==> config.mk <==
export PLATFORM = ihp-sg13g2
export DESIGN_NAME = shift_reg_ctrl
export DESIGN_NICKNAME = d
export VERILOG_FILES = /design/src/rtl/shift_reg_ctrl.sv
export SDC_FILE = /design/constraint.sdc
export NUM_CORES = 1
export LEC_CHECK = 0
export ABC_CLOCK_PERIOD_IN_PS = 1100
export BUFFER_PORTS_ARGS = -buffer_cell sg13g2_buf_2
export CAP_MARGIN = 30
export CORE_AREA = 18 18 81 84
export CTS_CLUSTER_SIZE = 8
export DETAILED_ROUTE_END_ITERATION = 6
export DIE_AREA = 0 0 99 102
export PLACE_DENSITY = 0.61
export SYNTH_ARGS = -nofsm -noshare
export SYNTH_HDL_FRONTEND = slang
export SYNTH_SLANG_ARGS = --single-unit
export TNS_END_PERCENT = 50
==> constraint.sdc <==
create_clock -name i_clk -period 1.1 [get_ports i_clk]
set_input_delay 0 -clock i_clk [delete_from_list [all_inputs] [get_ports i_clk]]
set_output_delay 0 -clock i_clk [all_outputs]
set_load 0.01 [all_outputs]
==> src/rtl/shift_reg_ctrl.sv <==
// shift_reg_ctrl: command sequencer for a 4-bit universal shift register.
// It accepts LOAD/SHR/SHL/ROTR commands and drives the register mode, data and serial input.
// It reports BUSY while a command runs and pulses DONE for one cycle when a command completes.
module shift_reg_ctrl #(
    parameter int unsigned CNT_W = 3
) (
    input  logic             i_clk,
    input  logic             i_clr,
    input  logic             i_cmd_valid,
    output logic             o_cmd_ready,
    input  logic [1:0]       i_cmd_op,
    input  logic [CNT_W-1:0] i_cmd_cnt,
    input  logic [3:0]       i_cmd_data,
    input  logic             i_ser_in,
    input  logic             i_abort,
    input  logic [3:0]       i_sr_q,
    output logic [1:0]       o_sr_s,
    output logic [3:0]       o_sr_d,
    output logic             o_sr_ser,
    output logic             o_busy,
    output logic             o_done
);

    localparam logic [1:0] OP_LOAD   = 2'b00;
    localparam logic [1:0] OP_SHR    = 2'b01;
    localparam logic [1:0] OP_SHL    = 2'b10;
    localparam logic [1:0] OP_ROTR   = 2'b11;

    localparam logic [1:0] MODE_LOAD = 2'b00;
    localparam logic [1:0] MODE_SHR  = 2'b01;
    localparam logic [1:0] MODE_HOLD = 2'b11;

    typedef enum logic [1:0] {
        ST_IDLE = 2'b00,
        ST_RUN  = 2'b01,
        ST_FIN  = 2'b10
    } state_t;

    state_t           r_state;
    logic [CNT_W-1:0] r_cnt;
    logic [1:0]       r_op;
    logic [3:0]       r_data;
    logic             r_cmd_ready;
    logic [1:0]       r_sr_s;
    logic [3:0]       r_sr_d;
    logic             r_busy;
    logic             r_done;
    logic             w_sr_ser;
    logic             w_unused_q;

    // Controller FSM; the output registers are loaded with the values that belong to the next state.
    always_ff @(posedge i_clk or posedge i_clr) begin
        if (i_clr) begin
            r_state     <= ST_IDLE;
            r_cnt       <= '0;
            r_op        <= '0;
            r_data      <= '0;
            r_cmd_ready <= 1'b1;
            r_sr_s      <= MODE_HOLD;
            r_sr_d      <= '0;
            r_busy      <= 1'b0;
            r_done      <= 1'b0;
        end else begin
            case (r_state)
                ST_IDLE: begin
                    if (i_cmd_valid) begin
                        r_op        <= i_cmd_op;
                        r_data      <= i_cmd_data;
                        r_cmd_ready <= 1'b0;
                        r_busy      <= 1'b1;
                        if (i_cmd_op == OP_LOAD) begin
                            // A LOAD always runs for exactly one cycle.
                            r_cnt   <= CNT_W'(1);
                            r_state <= ST_RUN;
                            r_sr_s  <= MODE_LOAD;
                            r_sr_d  <= i_cmd_data;
                        end else if (i_cmd_cnt != '0) begin
                            r_cnt   <= i_cmd_cnt;
                            r_state <= ST_RUN;
                            // Rotate uses the shift-right path, with Q[0] fed back as the serial bit.
                            r_sr_s  <= (i_cmd_op == OP_ROTR) ? MODE_SHR : i_cmd_op;
                        end else begin
                            // A zero-length shift completes without touching the register.
                            r_cnt   <= '0;
                            r_state <= ST_FIN;
                            r_done  <= 1'b1;
                        end
                    end
                end
                ST_RUN: begin
                    if (i_abort) begin
                        r_cnt       <= '0;
                        r_state     <= ST_IDLE;
                        r_cmd_ready <= 1'b1;
                        r_sr_s      <= MODE_HOLD;
                        r_sr_d      <= '0;
                        r_busy      <= 1'b0;
                        r_done      <= 1'b0;
                    end else begin
                        r_cnt <= r_cnt - CNT_W'(1);
                        if (r_cnt == CNT_W'(1)) begin
                            r_state <= ST_FIN;
                            r_sr_s  <= MODE_HOLD;
                            r_sr_d  <= '0;
                            r_done  <= 1'b1;
                        end
                    end
                end
                ST_FIN: begin
                    r_state     <= ST_IDLE;
                    r_cmd_ready <= 1'b1;
                    r_busy      <= 1'b0;
                    r_done      <= 1'b0;
                end
                default: begin
                    r_state     <= ST_IDLE;
                    r_cnt       <= '0;
                    r_cmd_ready <= 1'b1;
                    r_sr_s      <= MODE_HOLD;
                    r_sr_d      <= '0;
                    r_busy      <= 1'b0;
                    r_done      <= 1'b0;
                end
            endcase
        end
    end

    // Serial bit passes straight through while shifting: live SER_IN, or Q[0] for a rotate.
    always_comb begin
        w_sr_ser = 1'b0;
        if (r_state == ST_RUN) begin
            case (r_op)
                OP_SHR, OP_SHL: w_sr_ser = i_ser_in;
                OP_ROTR:        w_sr_ser = i_sr_q[0];
                default:        w_sr_ser = 1'b0;
            endcase
        end
    end

    // Only Q[0] is needed, for the rotate feedback.
    assign w_unused_q  = ^i_sr_q[3:1];

    assign o_cmd_ready = r_cmd_ready;
    assign o_sr_s      = r_sr_s;
    assign o_sr_d      = r_sr_d;
    assign o_sr_ser    = w_sr_ser;
    assign o_busy      = r_busy;
    assign o_done      = r_done;

endmodule

==> results.tsv, run 1 <==
stage	metric	value	unit
timing	rsz0062_at_grt	false	
global_route	antenna_found_initial	0	
synthesis	synth_seq_cells	16	
timing	drv_fanout	0	
routing	wl_metal4	40	um
synthesis	ys_types	25	
global_route	grt-ovfl-total	0	
timing	slew_headroom	91.1	%
final_layout	syn_to_final_growth	21.6	%
timing	finClkSkew	0.00563	ns
final_layout	fin_cells	118	
pwr	internal_power	1.64	mW
final_layout	nets	138	
worst_hold_path	min_path_cells	3	
run_status	outcome	completed	
floorplan	die_x	99	um
setup_path	cp.required	1.16	ns
clocking	root_buffer	buf_2	
place	dp.final_hpwl	2.35	mm
pwr	total_power	2.27	mW
clocking	cts_num_sinks	16	
clocking	cts_buffer_depth	2	
place	io_buffers	24	
routing	firstDrtPassIters	4	
place	placed_cells	113	
global_route	grt_pass1_vias	752	
routing	vias	696	
routing	ant_nets	0	
synthesis	syn_area	0.00146	mm^2
clocking	cts_buffers	5	
setup_path	rr_worst_depth	5	
pwr	clkPwrFrac	9.5	%
floorplan	die_area	0.0101	mm^2
synthesis	synth.yosys.seq_area_share	53.5	%
clocking	htree_levels	2	
timing	slew_viol_final	0	
final_layout	drive_gt1_share	27.1	%
global_route	grt_usage	4.38	%
pwr	p_sw_share	27.5	%
setup_path	cp_max_fo	4	
floorplan	n_tap_cell	0	
pwr	ir_drop	7.80	mV
final_layout	n_antenna_cell	0	
setup_path	path_class	reg -> reg	
clocking	cts_tree	built	
routing	dr_wl_metal3	1.31	mm
timing	finalCritPeriodShare	90.8	%
floorplan	ios	28	
place	gp_congestion	0.498	
routing	drt-total-wl	2.88	mm
floorplan	rows	17	
pwr	p_leak	147	nW
worst_hold_path	hold_path.class	in -> reg	
pwr	combPwrFrac	35.3	%
routing	viasPerCell	5.90	
synthesis	synthCells	82	
timing	tightest_slew	0.224	ns
job	cap_violations	0	
setup_path	cp-end-kind	register	
routing	wire_per_inst	24.4	um
pwr	p_per_area	1270	mW/mm^2
routing	drt_iter0_markers	55	
timing	setup_tns	0	ns
floorplan	die_h	102	um
timing	fmax	1000	MHz
setup_path	startpoint_type	register	
floorplan	initial_core_util	36.5	%
timing	hold_viol	0	
routing	drt_drc_violations_left	0	
synthesis	yosysWarnings	1	
global_route	grt_pass1_wl	4.74	mm
clocking	path_clk_slew	0.05	ns
setup_path	worstPathArrival	1.06	ns
pwr	seqPwrFrac	55.3	%
clocking	clkLatencyLatePin	0.18	ns
timing	period_needed	0.999	ns
place	dpl_worst_slack	0.0653	ns
synthesis	syn_area_per_cell	17.9	um^2
pwr	switchingPower	0.623	mW
synthesis	synth_nets	100	
routing	wl_metal2	1.52	mm
global_route	grt_max_degree	9	
timing	fin_ws	0.101	ns
timing	setup_viol	0	
floorplan	core	0.00401	mm^2
## cells by family (layout without fill, tap and decap cells)
group	after synthesis	after routing	synth area share, %
flip-flops	16	16	53.5
AO/OA/AOI/OAI	22	22	16.1
AND/OR/NAND/NOR	26	26	17.0
buffers and inverters	11	47	4.71
multiplexers	7	7	8.67
## per-layer routing
| metal | GRT usage (%) | up-vias | share of wire [%] |
|---|---|---|---|
| Metal2 | 10.9 | 305 | 53 |
| Metal4 | 0 | 0 | 1.4 |
| Metal1 | - | 382 | - |
| Metal5 | 0 | - | 0 |
| Metal3 | 6.99 | 9 | 46 |
## sequential cells by signal, summed over array words and instances (netlist names)
name	cells
o_busy	1
o_cmd_ready	1
o_done	1
o_sr_d	4
o_sr_s	2
r_cnt	3
r_op	2
r_state	2
## path summary, 6_finish.rpt
path	start	to	slack (ns)
worst max-delay path	r_cnt[0]$_DFFE_PP0P_	o_sr_d[1]$_DFFE_PP0P_	0.10
worst min-delay path	i_cmd_valid	o_sr_s[0]$_DFFE_PP1P_	0.02
worst max register to register	r_cnt[0]$_DFFE_PP0P_	o_sr_d[1]$_DFFE_PP0P_	0.10
worst min register to register	o_sr_s[0]$_DFFE_PP1P_	o_sr_s[0]$_DFFE_PP1P_	0.30
max in group asynchronous	i_clr	r_state[1]$_DFFE_PP0P_	0.76
min in group asynchronous	i_clr	r_state[0]$_DFFE_PP0P_	0.05
## placed cells by master, fill, tap and decap left out, types with 2 or more instances in the layout
cell,n
and2_1,5
buf_2,30
a21oi_1,5
buf_1,8
nor2b_1,2
a21o_1,2
dfrbpq_1,16
inv_1,8
nor3_1,4
a22oi_1,4
o21ai_1,7
a221oi_1,4
nor2_1,4
mux2_1,7
## power groups by stage
stage / clock [mW] / sequential (mW) / combinational (mW)
after floorplan: 0 / 1.26 / 0.505
after CTS: 0.222 / 1.25 / 0.808
after detailed placement: 0 / 1.26 / 0.806
after global routing: 0.248 / 1.27 / 0.899
after global placement: 0 / 1.26 / 0.776
final: 0.214 / 1.25 / 0.799
## per-stage QoR
| step | instance area [um^2] | utilization, % | hold WS, ns |
|---|---|---|---|
| 3_3_place_gp | 1730 | 43.2 | 0.198 |
| 3_5_place_dp | 1730 | 43.2 | 0.208 |
| 6_report | 1780 | 44.4 | 0.0160 |
| 5_1_grt | 1780 | 44.4 | 0.0152 |
| 2_1_floorplan | 1460 | - | 0.0996 |
| 4_1_cts | 1780 | 44.3 | 0.0102 |
## area by class of cell
cell class,instances,area [um^2]
fillers,255,2230
flip-flops and latches,16,784
inverters,9,54.4
clock buffers,5,45.4
repair buffers,33,285
multi-input cells,55,611
## critical path, stage by stage (launching register included)
cell and delay, ns:
dfrbpq_1 0.23, inv_4 0.04, or3_1 0.14, a221oi_1 0.16, buf_2 0.15, mux2_1 0.17
## Yosys cell counts
library cell | n | area share, %
mux2_1 | 7 | 8.7
and2_1 | 5 | 3.1
and3_1 | 1 | 0.87
buf_1 | 2 | 0.99
a22oi_1 | 4 | 3.0
dfrbpq_1 | 16 | 54
or2_1 | 1 | 0.62
nand2_1 | 1 | 0.50
or3_1 | 1 | 0.87
a21o_1 | 2 | 1.7
a221oi_1 | 4 | 4.0
o21ai_1 | 7 | 4.3
nand3_1 | 1 | 0.62
nor2_1 | 4 | 2.0
nor3_1 | 4 | 2.5
nand2b_1 | 1 | 0.62
nand3b_1 | 1 | 0.87
or4_1 | 1 | 0.99
nor2_2 | 1 | 0.74
inv_1 | 8 | 3.0
inv_4 | 1 | 0.74
nor4_1 | 1 | 0.74
a21oi_1 | 5 | 3.1
nor2b_1 | 2 | 1.2
nand4_1 | 1 | 0.74
## what timing repair did
action                     CTS  global route
hold buffers                 0             0
setup buffers                0             0
gates resized for setup      0             1
setup endpoints to repair    0             4
(Power assumes the default switching activity.)
==> run 2: changes to the inputs <==
--- a/config.mk
+++ b/config.mk
@@ -12,6 +12,7 @@
 export CTS_CLUSTER_SIZE = 8
 export DETAILED_ROUTE_END_ITERATION = 6
 export DIE_AREA = 0 0 99 102
+export MAX_ROUTING_LAYER = Metal4
 export PLACE_DENSITY = 0.61
 export SYNTH_ARGS = -nofsm -noshare
 export SYNTH_HDL_FRONTEND = slang
==> run 2 against run 1 <==
Compared with the run above:
- global-route usage rose by 1.7 points
- combinational power about the same
- via count is 0.57% lower
- worst hold slack gained 0.00083 ns
- power is essentially flat
- non-clock buffer count did not move
- routed wire length fell by 0.14%
- first-iteration DRC count is 11% lower
- flip-flop and latch count unchanged
- critical path depth stayed put
- core utilization stayed put
- critical path type unchanged
- largest power group unchanged
- highest routed layer unchanged
==> results.tsv, run 2 (synthesis gave the netlist of run 1 again) <==
stage	metric	value	unit	change
run_status	outcome	completed		
clocking	root_buffer	buf_2		
floorplan	n_tap_cell	0		unchanged
clocking	htree_levels	2		unchanged
timing	setup_tns	0	ns	unchanged
routing	drt-total-wl	2.87	mm	-0.14%
timing	fmax	1000	MHz	about the same
setup_path	path_class	reg -> reg		
setup_path	cp_max_fo	4		unchanged
routing	top_layer	Metal4		
floorplan	die_x	99	um	unchanged
setup_path	startpoint_type	register		
floorplan	initial_core_util	36.5	%	unchanged
place	gp_congestion	0.618		+24%
final_layout	syn_to_final_growth	21.6	%	unchanged
clocking	path_clk_slew	0.05	ns	about the same
final_layout	nets	138		unchanged
routing	firstDrtPassIters	4		unchanged
clocking	clkLatencyLatePin	0.18	ns	about the same
final_layout	largest_register_ffs	4		unchanged
timing	slew_viol_final	0		unchanged
timing	fin_ws	0.100	ns	-0.000830 ns
clocking	cts_buffer_depth	2		unchanged
place	io_buffers	24		unchanged
final_layout	final_util	44.4	%	unchanged
timing	hold_viol	0		unchanged
global_route	antenna_found_initial	0		unchanged
final_layout	mostFrequentLayoutCells	30 x buf_2, 16 x dfrbpq_1, 8 x inv_1, 8 x buf_1		
place	dp.final_hpwl	2.35	mm	unchanged
final_layout	n_antenna_cell	0		unchanged
setup_path	cp-end-kind	register		
global_route	grt-ovfl-total	0		unchanged
routing	wire_per_inst	24.4	um	-0.14%
timing	finalCritPeriodShare	90.9	%	about the same
floorplan	core	0.00401	mm^2	unchanged
timing	setup_viol	0		unchanged
setup_path	crit_path_top_delay_cell	dfrbpq_1		
floorplan	rows	17		unchanged
pwr	p_per_area	1270	mW/mm^2	about the same
clocking	cts_num_sinks	16		unchanged
global_route	grt_max_degree	9		unchanged
timing	rsz0062_at_grt	false		
worst_hold_path	hold_path.class	in -> reg		
pwr	ir_drop	7.79	mV	-0.18%
routing	drt_iter0_markers	49		-11%
routing	ant_nets	0		unchanged
floorplan	ios	28		unchanged
floorplan	die_area	0.0101	mm^2	unchanged
global_route	grt_usage	6.05	%	+1.7 points
pwr	p_leak	147	nW	unchanged
timing	tightest_slew	0.225	ns	+0.00148 ns
routing	wl_metal2	1.53	mm	+0.66%
timing	period_needed	1.00	ns	+0.000830 ns
timing	finClkSkew	0.00616	ns	+0.000533 ns
routing	wl_metal4	30	um	-25%
job	cap_violations	0		unchanged
setup_path	cp_cell_sequence	inv_4 > or3_1 > a221oi_1 > buf_2 > mux2_1		
timing	holdWs	0.0168	ns	+0.000828 ns
clocking	cts_buffers	5		unchanged
final_layout	final_common_cell	buf_2		
setup_path	worstPathArrival	1.06	ns	about the same
routing	dr_wl_metal3	1.31	mm	-0.38%
setup_path	slowest_delay	0.23	ns	about the same
final_layout	drive_gt1_share	27.1	%	unchanged
clocking	cts_tree	built		
routing	drt_drc_violations_left	0		unchanged
place	dpl_worst_slack	0.0653	ns	unchanged
setup_path	cp.required	1.16	ns	about the same
timing	slew_headroom	91.0	%	about the same
setup_path	rrSetupSlack	0.10	ns	about the same
floorplan	die_h	102	um	unchanged
global_route	grt_pass1_wl	4.74	mm	+0.15%
routing	viasPerCell	5.86		-0.57%
clocking	post-cts-setup-buffers	0		unchanged
timing	drv_fanout	0		unchanged
routing	vias	692		-0.57%
global_route	grt_pass1_vias	757		+0.66%
-- run 2: cell counts in the layout (fill, tap and decap cells not counted) --
Identical to the previous run, type by type.
-- run 2: repair_timing --
item	4_1_cts	5_1_grt
hold buffers	0	0
endpoints found under the setup margin	0	4
hold endpoints to repair	0	0
resized for setup	0	1
-- run 2: where the power goes --
part	switching, mW	internal [mW]
logic	0.391	0.407
registers	0.107	1.15
clock network	0.125	0.0898
-- run 2: layout make-up --
class	instances	area, um^2
fillers	255	2230
multi-input cells	55	611
clock buffers	5	45.4
flip-flops and latches	16	784
repair buffers	33	285
inverters	9	54.4
-- run 2: worst paths after layout --
kind,startpoint,to,cells after the start
max,r_cnt[0]$_DFFE_PP0P_,o_sr_d[1]$_DFFE_PP0P_,5
min in group asynchronous,i_clr,r_state[0]$_DFFE_PP0P_,2
max reg2reg,r_cnt[0]$_DFFE_PP0P_,o_sr_d[1]$_DFFE_PP0P_,5
min,i_cmd_valid,o_sr_s[0]$_DFFE_PP1P_,3
min reg2reg,o_sr_s[0]$_DFFE_PP1P_,o_sr_s[0]$_DFFE_PP1P_,2
max in group asynchronous,i_clr,o_sr_s[0]$_DFFE_PP1P_,3
-- run 2: metrics by stage --
stage	std cells	power [mW]	instance area (um^2)
final	118	2.27	1780
after global routing	118	2.42	1780
after CTS	118	2.28	1780
after detailed placement	113	2.07	1730
after global placement	113	2.03	1730
after floorplan	82	1.76	1460
-- run 2: worst max-delay path, delay by kind of cell (launching register included) --
family	cells	cell delay [ns]
AND/OR/NAND/NOR	1	0.14
buffers and inverters	2	0.19
multiplexers	1	0.17
AO/OA/AOI/OAI	1	0.16
flip-flops	1	0.23
-- run 2: metal layers --
metal	vias up	global-route usage [%]
Metal1	382	-
Metal2	305	10.9
Metal3	5	6.99
Metal4	0	0
Metal5	-	-
